<file path="config.mk">
export PLATFORM = ihp-sg13g2
export DESIGN_NAME = encoder83_reg
export DESIGN_NICKNAME = d
export VERILOG_FILES = /design/src/rtl/encoder83_reg.sv
export SDC_FILE = /design/constraint.sdc
export NUM_CORES = 1
export LEC_CHECK = 0
export BUFFER_PORTS_ARGS = -buffer_cell sg13g2_buf_2
export CAP_MARGIN = 30
export CORE_AREA = 25 25 88 91
export CTS_CLUSTER_SIZE = 6
export DETAILED_ROUTE_END_ITERATION = 7
export DIE_AREA = 0 0 113 116
export PLACE_DENSITY = 0.57
export SKIP_LAST_GASP = 1
export SLEW_MARGIN = 10
export SYNTH_ARGS = -nofsm -noshare
export SYNTH_HDL_FRONTEND = slang
export SYNTH_SLANG_ARGS = --single-unit
</file>
<file path="constraint.sdc">
create_clock -name clk -period 1.2 [get_ports clk]
set_input_delay 0.12 -clock clk [delete_from_list [all_inputs] [get_ports clk]]
set_output_delay 0.12 -clock clk [all_outputs]
set_load 0.02 [all_outputs]
</file>
<file path="src/rtl/encoder83_reg.sv">
`default_nettype none
// ============================================================================
// Module      : encoder83_reg
// Description : Registered 8-to-3 priority encoder with sticky request capture
//               and a valid/ready output; fixed or round-robin priority.
// Revision    : 1.0 - initial release
// ============================================================================
module encoder83_reg #(
    parameter int N        = 8,
    parameter int W        = 3,
    parameter int RR       = 0,
    parameter int HI_FIRST = 1
) (
    input  logic         clk,
    input  logic         rst,
    input  logic [N-1:0] req,
    input  logic [N-1:0] mask,
    output logic [W-1:0] code,
    output logic         valid,
    input  logic         ready,
    output logic [N-1:0] pending
);

    typedef enum logic [0:0] {
        IDLE = 1'b0,
        HOLD = 1'b1
    } state_t;

    state_t         state_q, state_d;
    logic [W-1:0]   code_q, code_d;
    logic [W-1:0]   ptr_q, ptr_d;
    logic [N-1:0]   pending_q, pending_d;
    logic [N-1:0]   clr, elig;
    logic [W-1:0]   sel, idx;
    logic           accept, load;

    always_comb begin
        accept    = (state_q == HOLD) && ready;
        clr       = accept ? (N'(1) << code_q) : '0;
        // A request arriving on the line being acknowledged re-arms it.
        pending_d = (pending_q | req) & ~(clr & ~req);
        elig      = pending_d & mask;
        ptr_d     = accept ? code_q + W'(1) : ptr_q;

        sel = '0;
        idx = '0;
        if (RR != 0) begin
            // Walk down from the farthest offset so the nearest hit above ptr wins.
            for (int k = N - 1; k >= 0; k--) begin
                idx = ptr_d + k[W-1:0];
                if (elig[idx]) sel = idx;
            end
        end else if (HI_FIRST != 0) begin
            for (int i = 0; i < N; i++) begin
                if (elig[i]) sel = i[W-1:0];
            end
        end else begin
            for (int i = N - 1; i >= 0; i--) begin
                if (elig[i]) sel = i[W-1:0];
            end
        end

        load    = (state_q == IDLE) || accept;
        state_d = state_q;
        code_d  = code_q;
        if (load) begin
            state_d = (|elig) ? HOLD : IDLE;
            code_d  = sel;
        end
    end

    always_ff @(posedge clk or posedge rst) begin
        if (rst) begin
            state_q   <= IDLE;
            code_q    <= '0;
            pending_q <= '0;
        end else begin
            state_q   <= state_d;
            code_q    <= code_d;
            pending_q <= pending_d;
        end
    end

    generate
        if (RR != 0) begin : g_rr_ptr
            always_ff @(posedge clk or posedge rst) begin
                if (rst) ptr_q <= '0;
                else     ptr_q <= ptr_d;
            end
        end else begin : g_fixed_ptr
            assign ptr_q = '0;
        end
    endgenerate

    assign code    = code_q;
    assign valid   = (state_q == HOLD);
    assign pending = pending_q;

endmodule
`default_nettype wire

</file>
==> tab_implementation.tex, run 1 <==
\begin{tabular}{lr}
\hline
Metric & Value \\
\hline
\multicolumn{2}{l}{\textbf{Run status}} \\
\quad Outcome & complete, no violations \\
\multicolumn{2}{l}{\textbf{Routing}} \\
\quad Via count normalized by instance count & between 5 and 6 \\
\quad Metal4 WL post-DR & 17 µm \\
\quad Routed wl Metal3 & 1540 µm \\
\quad Routed length on Metal2 & 1490 µm \\
\quad Iteration-0 DRC Markers & 68 \\
\quad Vias post-DR & around 700 \\
\quad Routed Antenna Nets & 0 \\
\quad Routed WL & 3050 µm \\
\quad Total DRC errors in the routed layout & 0 \\
\quad DR pass1 iterations & 4 \\
\quad Routed wire length per instance & 24.8 µm \\
\multicolumn{2}{l}{\textbf{Die}} \\
\quad Vertical extent of the die & 116 µm \\
\quad Die Area & 13100 µm² \\
\quad Tapcells inserted & 0 \\
\quad Effective utilization at floorplan & 0.312 \\
\quad Count of standard-cell rows & 17 \\
\quad Die width & 113 µm \\
\quad Top-level I/O count & 31 \\
\quad Core area & 4010 µm² \\
\multicolumn{2}{l}{\textbf{Placement}} \\
\quad Worst setup slack before clock tree synthesis & 0.0503 ns \\
\quad Placer congestion estimate & approximately 0.51 \\
\quad IO buf count & 30 \\
\quad Detailed placement HPWL & 2580 µm \\
\quad Post-placement cell count & between 100 and 150 \\
\multicolumn{2}{l}{\textbf{Global routing}} \\
\quad First-pass GRT wire length & 4740 µm \\
\quad Number of global-route vias before repair & slightly below 800 \\
\quad GRT overflow & 0 \\
\quad Antenna violations before repair & 0 \\
\quad Largest net degree at the start of global routing & 9 \\
\quad Aggregate global-route resource usage & 0.0333 \\
\multicolumn{2}{l}{\textbf{CTS}} \\
\quad Buffers from clock root to sink, at most & 2 \\
\quad Hold buffers post-CTS & 0 \\
\quad Number of sinks on the clock net & 12 \\
\quad Clock slew at reported path FFs & approximately 0.07 ns \\
\quad Clock tree from TritonCTS & done \\
\quad Maximum level of the CTS H-tree & 1 \\
\quad TritonCTS buffer count & 3 \\
\quad Insertion delay to the later sink of the worst-skew pair & 0.17 ns \\
\quad Clk Tree Root Cell & sg13g2\_buf\_2 \\
\multicolumn{2}{l}{\textbf{Setup path}} \\
\quad Crit-path slowest cell & sg13g2\_dfrbpq\_1 \\
\quad Kind of capture point of the worst setup path & register \\
\quad Delay of the slowest critical-path stage & around 0.24 ns \\
\quad Cells along the critical path & nand3\_1 -> buf\_4 -> or3\_1 -> a221oi\_1 -> and2\_1 -> nand4\_1 \\
\quad Startpoint type of the worst setup path & register \\
\quad Required time at the endpoint of the critical path & 1.24 ns \\
\quad Crit Path Category & reg2reg \\
\quad Setup slack on the worst flop-to-flop path & 0.07 ns \\
\quad CP arrival & 1.17 ns \\
\quad Logic depth of the worst register-to-register path & 6 \\
\quad Dominant delay contributor by cell family on the critical path & simple AND/OR/NAND/NOR gates \\
\quad Crit-path max FO & 6 \\
\quad Critical path startpoint & valid\$\_DFFE\_PP0P\_ \\
\quad Launch point of the worst reg-to-reg path & valid\$\_DFFE\_PP0P\_ \\
\quad Reg2Reg Capture Point & valid\$\_DFFE\_PP0P\_ \\
\quad Number of buffer and inverter instances along the worst setup path & 1 \\
\multicolumn{2}{l}{\textbf{Pwr}} \\
\quad Worst ir drop on vdd & roughly 3 mV \\
\quad Leak & 0.154 µW \\
\quad Total power consumption of the routed design & 825 µW \\
\quad Pwr per Cell Area & between 500 and 600 nW/µm² \\
\multicolumn{2}{l}{\textbf{Min path}} \\
\quad Hold Path Stages & 2 \\
\quad Worst Min Path Start & req[4] \\
\quad Hold Path End & pending[4]\$\_DFF\_PP0\_ \\
\quad Classification of the worst-slack hold path & in2reg \\
\multicolumn{2}{l}{\textbf{STA}} \\
\quad Post-layout min period & 1.13 ns \\
\quad RSZ-0062 raised after global routing & no \\
\quad Actual transition at the worst max-transition pin & 0.226 ns \\
\quad Final number of max-transition violations & 0 \\
\quad Number of failing hold endpoints at the final stage & 0 \\
\quad Max-fanout violation count & 0 \\
\quad Clock Skews & between 0.008 and 0.009 ns \\
\quad Setup tns final & 0 ns \\
\quad Max\_slew headroom & 0.910 \\
\quad Final setup violation count & 0 \\
\quad Share of the clock period used by the worst path after layout & 0.944 \\
\quad FMAX & 883 MHz \\
\quad Final setup slack of the worst path & 0.0677 ns \\
\multicolumn{2}{l}{\textbf{Yosys}} \\
\quad Cells after synthesis & 83 \\
\quad Area of the mapped netlist & 1250 µm² \\
\quad Post-synth cell types & 17 \\
\quad Number of nets produced by synthesis & 102 \\
\quad Post-synthesis sequential area ratio & 0.470 \\
\quad Yosys warning count & 1 \\
\quad Register bit count reported by yosys & 12 \\
\quad Average footprint of a synthesized cell & between 15 and 20 µm² \\
\multicolumn{2}{l}{\textbf{Cells and area}} \\
\quad Commonest cells after routing, fill and taps aside & 33 x sg13g2\_buf\_2, 12 x sg13g2\_o21ai\_1, 11 x sg13g2\_dfrbpq\_1 \\
\quad Leading cell type in the layout, fill and taps excluded & sg13g2\_buf\_2 \\
\quad Ratio of cells with drive above 1 in the final layout & 0.301 \\
\quad Fillers & 272 \\
\quad Diode count & 0 \\
\quad Final net count & 144 \\
\quad Final instance count without filler cells & roughly 120 \\
\quad Area added between synthesis and finish & 28.7\% \\
\multicolumn{2}{l}{\textbf{Job}} \\
\quad Max-cap check violation count & 0 \\
\hline
\end{tabular}
-- sequential cells by signal (all words and copies together), names as in the netlist --
name     flops
code         3
valid        1
pending      8
-- through the flow --
stage	instance area (µm²)	hold WS, ns	util
after CTS	1590	0.112	0.395
after global routing	1610	0.102	0.401
after floorplan	1250	0.217	-
after detailed placement	1560	0.296	0.389
after global placement	1560	0.295	0.389
final	1610	0.119	0.401
-- layer usage --
layer | global-route usage | part of all wire | vias up
Metal1 | - | - | 381
Metal2 | 0.0749 | 0.49 | 316
Metal3 | 0.0596 | 0.51 | 4
Metal4 | 0 | 0.0056 | 0
Metal5 | 0 | 0 | -
-- how the worst max path moves through the flow --
stage / cells after the start / slack (ns) / endpoint
3_3_place_gp: 5 / 0.08 / valid$_DFFE_PP0P_
3_5_place_dp: 5 / 0.05 / valid$_DFFE_PP0P_
4_1_cts: 5 / 0.03 / valid$_DFFE_PP0P_
6_report: 6 / 0.07 / valid$_DFFE_PP0P_
5_1_grt: 6 / 0.01 / valid$_DFFE_PP0P_
2_1_floorplan: 5 / 0.06 / valid$_DFFE_PP0P_
-- report_power, final --
group / internal [µW] / total (µW) / switching (µW)
Combinational: 70.9 / 154 / 83.5
Clock: 50.2 / 131 / 80.2
Sequential: 523 / 540 / 17.3
-- synth_stat cells (all sizes together) --
master | n | area (µm²)
a21o | 4 | 50.8
a21oi | 2 | 18.1
a221oi | 3 | 43.5
a22oi | 4 | 43.4
and2 | 3 | 27.2
dfrbpq | 12 | 588
inv | 9 | 49.0
nand2 | 4 | 29.0
nand2b | 9 | 81.6
nand3 | 3 | 27.2
nand3b | 1 | 12.7
nand4 | 2 | 21.8
nor2 | 5 | 36.3
nor2b | 5 | 45.4
o21ai | 12 | 109
or3 | 5 | 67.1
-- cells by family (layout without fill, tap and decap cells) --
| kind of cell | Yosys count | count (layout) | synth area share |
|---|---|---|---|
| and+or+nand+nor | 37 | 37 | 0.279 |
| buffers and inverters | 9 | 49 | 0.0392 |
| AOI/OAI and AO/OA | 25 | 25 | 0.212 |
| DFF | 12 | 12 | 0.470 |
-- what timing repair did --
action / 4_1_cts / 5_1_grt
setup endpoints to repair: 0 / 2
gates resized for setup: 0 / 1
setup buffers: 0 / 2
-- cell type report --
class / count / area [µm²] / share of cell area
multi-input combinational: 62 / 613 / 0.381
clock buffer: 3 / 27.2 / 0.0169
sequential: 12 / 590 / 0.366
inverter: 9 / 49.0 / 0.0304
timing repair buffer: 37 / 330 / 0.205
Power figures use the tool's default switching activity.
==> run 2: changes to the inputs <==
SETUP_SLACK_MARGIN = 0.4   (was unset)
==> run 2 against run 1 <==
Net effect:
- combinational power grew 16%
- critical endpoint is now code[0]$_DFFE_PP0P_
- via count rose by 10%
- sequential cell count unchanged
- first-iteration DRC count increased by 51%
- global-route usage grew 0.23 points
- power increased by 4.7%
- count of clock-buffer cells in the layout grew 1
- sequential share of layout area is 2.7 points lower
==> tab_implementation.tex, run 2 (synthesized netlist as in run 1, its figures left out) <==
\begin{tabular}{lr}
\hline
Metric & Value \\
\hline
\multicolumn{2}{l}{\textbf{STA}} \\
\quad Setup tns final & 0 ns (unchanged) \\
\quad Post-layout min period & 1.08 ns (was 1.13 ns) \\
\quad Max-fanout violation count & 0 (unchanged) \\
\quad Clock Skews & 0.00473 ns (was 0.00844 ns) \\
\quad Actual transition at the worst max-transition pin & 0.230 ns (was 0.226 ns) \\
\quad Worst hold slack after final layout & 0.118 ns (was 0.119 ns) \\
\quad FMAX & 929 MHz (was 883 MHz) \\
\quad Max\_slew headroom & 0.908 (was 0.910) \\
\quad RSZ-0062 raised after global routing & yes (was no) \\
\quad Final number of max-transition violations & 0 (unchanged) \\
\quad Final setup violation count & 0 (unchanged) \\
\quad Share of the clock period used by the worst path after layout & 0.897 (was 0.944) \\
\quad Number of failing hold endpoints at the final stage & 0 (unchanged) \\
\quad Final setup slack of the worst path & 0.123 ns (was 0.0677 ns) \\
\multicolumn{2}{l}{\textbf{CTS}} \\
\quad Number of sinks on the clock net & 12 (unchanged) \\
\quad Insertion delay to the later sink of the worst-skew pair & 0.17 ns (about the same) \\
\quad Maximum level of the CTS H-tree & 1 (unchanged) \\
\quad Clk Tree Root Cell & sg13g2\_buf\_2 (unchanged) \\
\quad Clock tree from TritonCTS & done (unchanged) \\
\quad Hold buffers post-CTS & 0 (unchanged) \\
\quad Clock slew at reported path FFs & 0.07 ns (about the same) \\
\quad Buffers from clock root to sink, at most & 2 (unchanged) \\
\quad TritonCTS buffer count & 3 (unchanged) \\
\multicolumn{2}{l}{\textbf{Setup path}} \\
\quad Crit-path slowest cell & sg13g2\_dfrbpq\_2 (was sg13g2\_dfrbpq\_1) \\
\quad Crit-path max FO & 4 (was 6) \\
\quad Logic depth of the worst register-to-register path & 6 (unchanged) \\
\quad CP arrival & 1.12 ns (was 1.17 ns) \\
\quad Number of buffer and inverter instances along the worst setup path & 1 (unchanged) \\
\quad Delay of the slowest critical-path stage & 0.21 ns (was 0.24 ns) \\
\quad Cells along the critical path & buf\_1 -> nand3b\_1 -> or3\_1 -> a221oi\_1 -> a21oi\_1 -> o21ai\_1 (was nand3\_1 -> buf\_4 -> or3\_1 -> a221oi\_1 -> and2\_1 -> nand4\_1) \\
\quad Crit Path Category & reg2reg (unchanged) \\
\quad Number of stages on the worst setup path & 6 (unchanged) \\
\quad Kind of capture point of the worst setup path & register (unchanged) \\
\quad Startpoint type of the worst setup path & register (unchanged) \\
\quad Dominant delay contributor by cell family on the critical path & simple AND/OR/NAND/NOR gates (unchanged) \\
\quad Required time at the endpoint of the critical path & 1.24 ns (about the same) \\
\multicolumn{2}{l}{\textbf{Routing}} \\
\quad Routed Antenna Nets & 0 (unchanged) \\
\quad Total DRC errors in the routed layout & 0 (unchanged) \\
\quad Iteration-0 DRC Markers & 103 (was 68) \\
\quad Routed wire length per instance & 24.6 µm (was 24.8 µm) \\
\quad Via count normalized by instance count & 5.59 (was 5.70) \\
\quad Vias post-DR & 772 (was 701) \\
\quad Routed WL & 3390 µm (was 3050 µm) \\
\quad DR pass1 iterations & 4 (unchanged) \\
\multicolumn{2}{l}{\textbf{Cells and area}} \\
\quad Final net count & 158 (was 144) \\
\quad Leading cell type in the layout, fill and taps excluded & sg13g2\_buf\_2 (unchanged) \\
\quad Area added between synthesis and finish & 40.1\% (was 28.7\%) \\
\quad Ratio of cells with drive above 1 in the final layout & 0.333 (was 0.301) \\
\quad Post-route cell area & 1750 µm² (was 1610 µm²) \\
\quad Final instance count without filler cells & 138 (was 123) \\
\quad Commonest cells after routing, fill and taps aside & 36 x sg13g2\_buf\_2, 18 x sg13g2\_buf\_1, 12 x sg13g2\_o21ai\_1 (was 33 x sg13g2\_buf\_2, 12 x sg13g2\_o21ai\_1, 11 x sg13g2\_dfrbpq\_1) \\
\quad Diode count & 0 (unchanged) \\
\quad Flip-flop count of the largest register after layout & 8 (unchanged) \\
\multicolumn{2}{l}{\textbf{Global routing}} \\
\quad First-pass GRT wire length & 5090 µm (was 4740 µm) \\
\quad Aggregate global-route resource usage & 0.0356 (was 0.0333) \\
\quad Number of global-route vias before repair & 799 (was 785) \\
\quad Antenna violations before repair & 0 (unchanged) \\
\quad GRT overflow & 0 (unchanged) \\
\quad Largest net degree at the start of global routing & 9 (unchanged) \\
\multicolumn{2}{l}{\textbf{Die}} \\
\quad Effective utilization at floorplan & 0.312 (unchanged) \\
\quad Vertical extent of the die & 116 µm (unchanged) \\
\quad Tapcells inserted & 0 (unchanged) \\
\quad Die Area & 13100 µm² (unchanged) \\
\quad Core area & 4010 µm² (unchanged) \\
\quad Die width & 113 µm (unchanged) \\
\quad Count of standard-cell rows & 17 (unchanged) \\
\quad Top-level I/O count & 31 (unchanged) \\
\multicolumn{2}{l}{\textbf{Min path}} \\
\quad Classification of the worst-slack hold path & in2reg (unchanged) \\
\quad Hold Path Stages & 2 (unchanged) \\
\multicolumn{2}{l}{\textbf{Pwr}} \\
\quad Worst ir drop on vdd & 5.12 mV (was 3.00 mV) \\
\quad Leak & 0.148 µW (was 0.154 µW) \\
\quad Pwr per Cell Area & 494 nW/µm² (was 513 nW/µm²) \\
\multicolumn{2}{l}{\textbf{Placement}} \\
\quad IO buf count & 30 (unchanged) \\
\quad Post-placement cell count & 117 (was 118) \\
\quad Placer congestion estimate & 0.509 (was 0.508) \\
\quad Area post-placement & 1550 µm² (was 1560 µm²) \\
\quad Detailed placement HPWL & 2600 µm (was 2580 µm) \\
\quad Worst setup slack before clock tree synthesis & 0.0594 ns (was 0.0503 ns) \\
\multicolumn{2}{l}{\textbf{Run status}} \\
\quad Outcome & complete, no violations (unchanged) \\
\multicolumn{2}{l}{\textbf{Job}} \\
\quad Max-cap check violation count & 0 (unchanged) \\
\hline
\end{tabular}
## run 2: cell count changes in the layout (fill, tap and decap cells not counted), moves of 3 or more
cell             change
sg13g2_dfrbpq_2      +3
sg13g2_dfrbpq_1      -3
sg13g2_buf_2         +3
sg13g2_buf_1        +12
## run 2: cell type report
cell class,count,area [µm²]
sequential,12,595
clock buffer,4,34.5
fill,264,2260
multi-input combinational,62,626
timing repair buffer,51,446
inverter,9,49.0
## run 2: per-stage QoR
step | util | total power [µW]
after floorplan | - | 629
after global placement | 0.388 | 698
after detailed placement | 0.388 | 698
after CTS | 0.418 | 854
after global routing | 0.437 | 907
final | 0.437 | 864
## run 2: worst register-to-register path, delay by kind of cell (launching register included)
family | cells | stage delay (ns)
and+or+nand+nor | 2 | 0.35
AOI/OAI and AO/OA | 3 | 0.31
buffers and inverters | 1 | 0.08
DFF | 1 | 0.21
## run 2: worst paths after layout
| kind | start | end | slack (ns) |
|---|---|---|---|
| max in group asynchronous | rst | pending[1]$_DFF_PP0_ | 0.66 |
| setup / recovery | valid$_DFFE_PP0P_ | code[0]$_DFFE_PP0P_ | 0.12 |
| setup reg to reg | valid$_DFFE_PP0P_ | code[0]$_DFFE_PP0P_ | 0.12 |
| hold / removal | req[4] | pending[4]$_DFF_PP0_ | 0.12 |
| hold reg to reg | code[2]$_DFFE_PP0P_ | code[2]$_DFFE_PP0P_ | 0.31 |
| min in group asynchronous | rst | pending[7]$_DFF_PP0_ | 0.24 |
## run 2: repair_timing
item                                   4_1_cts  5_1_grt
endpoints found under the hold margin        0        0
setup endpoints to repair                    5       12
setup buffers                               11        6
pin swaps                                   11       14
resized for setup                            2        7
## run 2: layer usage
layer	track usage	vias to the layer above	routed length, µm
Metal3	0.0647	22	1580
Metal1	-	413	-
Metal5	0	-	0
Metal2	0.0788	337	1710
Metal4	0	0	105
## run 2: power breakdown
part | internal, µW | switching [µW] | total [µW]
clock network | 59.4 | 81.9 | 141
logic | 85.3 | 94.0 | 179
registers | 526 | 17.9 | 543
==> run 3: changes to the inputs <==
ABC_AREA = 0   (was unset)
PLACE_DENSITY = 0.59   (was 0.57)
clock period = 0.85 ns   (was 1.2 ns; I/O delays follow)
==> run 3 against run 2 <==
Net effect:
- the run now ends with setup timing unresolved
- clock skew decreased by 0.0042 ns
- register-to-register slack lost 0.40 ns
- global-route usage grew 0.35 points
- largest power group unchanged
- cell count rose by 14%
- combinational power increased by 110%
==> tab_implementation.tex, run 3 (synthesized netlist as in run 1, its figures left out) <==
\begin{tabular}{lr}
\hline
Metric & Value \\
\hline
\multicolumn{2}{l}{\textbf{Run status}} \\
\quad Outcome & complete, but fails checks (was complete, no violations) \\
\quad Failing checks & setup timing \\
\multicolumn{2}{l}{\textbf{Pwr}} \\
\quad Switching Share & 0.227 (was 0.224) \\
\quad Net Switching & 300 µW (was 194 µW) \\
\quad Share of total power in sequential cells & 0.578 (was 0.629) \\
\quad Worst ir drop on vdd & 4.33 mV (was 5.12 mV) \\
\quad Clock network fraction of design power & 0.145 (was 0.164) \\
\quad Total internal power & 1020 µW (was 670 µW) \\
\quad Pwr per Cell Area & 646 nW/µm² (was 494 nW/µm²) \\
\quad Combinational cell fraction of total power & 0.277 (was 0.208) \\
\quad Leak & 0.138 µW (was 0.148 µW) \\
\multicolumn{2}{l}{\textbf{Routing}} \\
\quad Total DRC errors in the routed layout & 0 (unchanged) \\
\quad Routed Antenna Nets & 0 (unchanged) \\
\quad Routed length on Metal2 & 1900 µm (was 1710 µm) \\
\quad Routed wl Metal3 & 1490 µm (was 1580 µm) \\
\quad Vias post-DR & 821 (was 772) \\
\quad Iteration-0 DRC Markers & 50 (was 103) \\
\quad Metal4 WL post-DR & 119 µm (was 105 µm) \\
\quad DR pass1 iterations & 4 (unchanged) \\
\quad Routed WL & 3520 µm (was 3390 µm) \\
\quad Routed wire length per instance & 22.2 µm (was 24.6 µm) \\
\quad Via count normalized by instance count & 5.20 (was 5.59) \\
\multicolumn{2}{l}{\textbf{CTS}} \\
\quad Maximum level of the CTS H-tree & 1 (unchanged) \\
\quad Hold buffers post-CTS & 0 (unchanged) \\
\quad TritonCTS buffer count & 3 (unchanged) \\
\quad Clock tree from TritonCTS & done (unchanged) \\
\quad Insertion delay to the later sink of the worst-skew pair & 0.17 ns (about the same) \\
\quad Number of sinks on the clock net & 12 (unchanged) \\
\quad Clk Tree Root Cell & sg13g2\_buf\_2 (unchanged) \\
\quad Buffers from clock root to sink, at most & 2 (unchanged) \\
\quad Clock slew at reported path FFs & 0.07 ns (about the same) \\
\multicolumn{2}{l}{\textbf{Cells and area}} \\
\quad Ratio of cells with drive above 1 in the final layout & 0.380 (was 0.333) \\
\quad Flip-flop count of the largest register after layout & 8 (unchanged) \\
\quad Post-route cell area & 2050 µm² (was 1750 µm²) \\
\quad Diode count & 0 (unchanged) \\
\quad Final net count & 179 (was 158) \\
\quad Area added between synthesis and finish & 64.0\% (was 40.1\%) \\
\quad Leading cell type in the layout, fill and taps excluded & sg13g2\_buf\_2 (unchanged) \\
\quad Commonest cells after routing, fill and taps aside & 36 x sg13g2\_buf\_2, 30 x sg13g2\_buf\_1, 12 x sg13g2\_o21ai\_1 (was 36 x sg13g2\_buf\_2, 18 x sg13g2\_buf\_1, 12 x sg13g2\_o21ai\_1) \\
\multicolumn{2}{l}{\textbf{STA}} \\
\quad Actual transition at the worst max-transition pin & 0.176 ns (was 0.230 ns) \\
\quad Worst hold slack after final layout & 0.0794 ns (was 0.118 ns) \\
\quad Post-layout min period & 1.13 ns (was 1.08 ns) \\
\quad Final setup violation count & 8 (was 0) \\
\quad Final number of max-transition violations & 0 (unchanged) \\
\quad Max-fanout violation count & 0 (unchanged) \\
\quad Final setup slack of the worst path & -0.280 ns (was 0.123 ns) \\
\quad RSZ-0062 raised after global routing & yes (unchanged) \\
\quad Number of failing hold endpoints at the final stage & 0 (unchanged) \\
\quad FMAX & 885 MHz (was 929 MHz) \\
\quad Max\_slew headroom & 0.930 (was 0.908) \\
\quad Share of the clock period used by the worst path after layout & 1.33 (was 0.897) \\
\quad Clock Skews & 0.000484 ns (was 0.00473 ns) \\
\multicolumn{2}{l}{\textbf{Die}} \\
\quad Die width & 113 µm (unchanged) \\
\quad Tapcells inserted & 0 (unchanged) \\
\quad Die Area & 13100 µm² (unchanged) \\
\quad Top-level I/O count & 31 (unchanged) \\
\quad Effective utilization at floorplan & 0.312 (unchanged) \\
\quad Core area & 4010 µm² (unchanged) \\
\quad Count of standard-cell rows & 17 (unchanged) \\
\quad Vertical extent of the die & 116 µm (unchanged) \\
\multicolumn{2}{l}{\textbf{Global routing}} \\
\quad Aggregate global-route resource usage & 0.0391 (was 0.0356) \\
\quad GRT overflow & 0 (unchanged) \\
\quad Antenna violations before repair & 0 (unchanged) \\
\quad Number of global-route vias before repair & 855 (was 799) \\
\quad First-pass GRT wire length & 5440 µm (was 5090 µm) \\
\quad Largest net degree at the start of global routing & 9 (unchanged) \\
\multicolumn{2}{l}{\textbf{Setup path}} \\
\quad Delay of the slowest critical-path stage & 0.22 ns (was 0.21 ns) \\
\quad CP arrival & 1.18 ns (was 1.12 ns) \\
\quad Crit-path slowest cell & sg13g2\_or3\_2 (was sg13g2\_dfrbpq\_2) \\
\quad Crit-path max FO & 4 (unchanged) \\
\quad Startpoint type of the worst setup path & register (unchanged) \\
\quad Cells along the critical path & nand3\_1 -> or3\_2 -> a221oi\_1 -> and2\_1 -> nand4\_1 (was buf\_1 -> nand3b\_1 -> or3\_1 -> a221oi\_1 -> a21oi\_1 -> o21ai\_1) \\
\quad Dominant delay contributor by cell family on the critical path & simple AND/OR/NAND/NOR gates (unchanged) \\
\quad Kind of capture point of the worst setup path & register (unchanged) \\
\quad Required time at the endpoint of the critical path & 0.90 ns (was 1.24 ns) \\
\quad Crit Path Category & reg2reg (unchanged) \\
\quad Number of buffer and inverter instances along the worst setup path & 0 (was 1) \\
\multicolumn{2}{l}{\textbf{Placement}} \\
\quad IO buf count & 30 (unchanged) \\
\quad Detailed placement HPWL & 2760 µm (was 2600 µm) \\
\quad Area post-placement & 1720 µm² (was 1550 µm²) \\
\quad Placer congestion estimate & 0.488 (was 0.509) \\
\multicolumn{2}{l}{\textbf{Job}} \\
\quad Max-cap check violation count & 0 (unchanged) \\
\multicolumn{2}{l}{\textbf{Min path}} \\
\quad Classification of the worst-slack hold path & in2reg (unchanged) \\
\hline
\end{tabular}
[run 3: power by group through the flow]
stage          combinational [µW]  sequential [µW]  clock (µW)
3_3_place_gp                  253              775           0
4_1_cts                       328              760         203
5_1_grt                       402              767         230
6_report                      367              766         192
2_1_floorplan                99.1              795           0
3_5_place_dp                  255              775           0
[run 3: metal layers]
layer   vias up  part of all wire  global-route usage
Metal1      453                 -                   -
Metal2      352              0.54              0.0967
Metal3       16              0.43              0.0605
Metal4        0             0.034             0.00316
Metal5        -                 0                   0
[run 3: cell type report]
| class | instances | area (µm²) |
|---|---|---|
| repair buffers | 72 | 742 |
| inverters | 9 | 50.8 |
| clock buffers | 3 | 27.2 |
| flip-flops and latches | 12 | 604 |
| multi-input cells | 62 | 626 |
| fillers | 233 | 1960 |
[run 3: what timing repair did]
action / CTS / global route
setup endpoints to repair: 24 / 24
pin swaps: 3 / 9
setup buffers: 11 / 6
gates cloned: 0 / 0
resized for setup: 15 / 11
[run 3: through the flow]
stage	cells	utilization	power, µW	TNS [ns]	worst slack (ns)
6_report	158	0.511	1320	-1.20	-0.280
5_1_grt	158	0.511	1400	-1.83	-0.362
4_1_cts	152	0.483	1290	-1.11	-0.254
3_5_place_dp	138	0.429	1030	-0.867	-0.272
3_3_place_gp	138	0.429	1030	-0.732	-0.233
2_1_floorplan	83	-	894	-0.639	-0.229
[run 3: path summary, 6_finish.rpt]
check / end / start / cells after the start / slack [ns]
setup / recovery: valid$_DFFE_PP0P_ / valid$_DFFE_PP0P_ / 5 / -0.28
hold / removal: pending[4]$_DFF_PP0_ / req[4] / 2 / 0.08
setup reg to reg: valid$_DFFE_PP0P_ / valid$_DFFE_PP0P_ / 5 / -0.28
hold reg to reg: pending[1]$_DFF_PP0_ / pending[1]$_DFF_PP0_ / 2 / 0.33
max in group asynchronous: pending[4]$_DFF_PP0_ / rst / 3 / 0.49
min in group asynchronous: pending[2]$_DFF_PP0_ / rst / 2 / 0.15
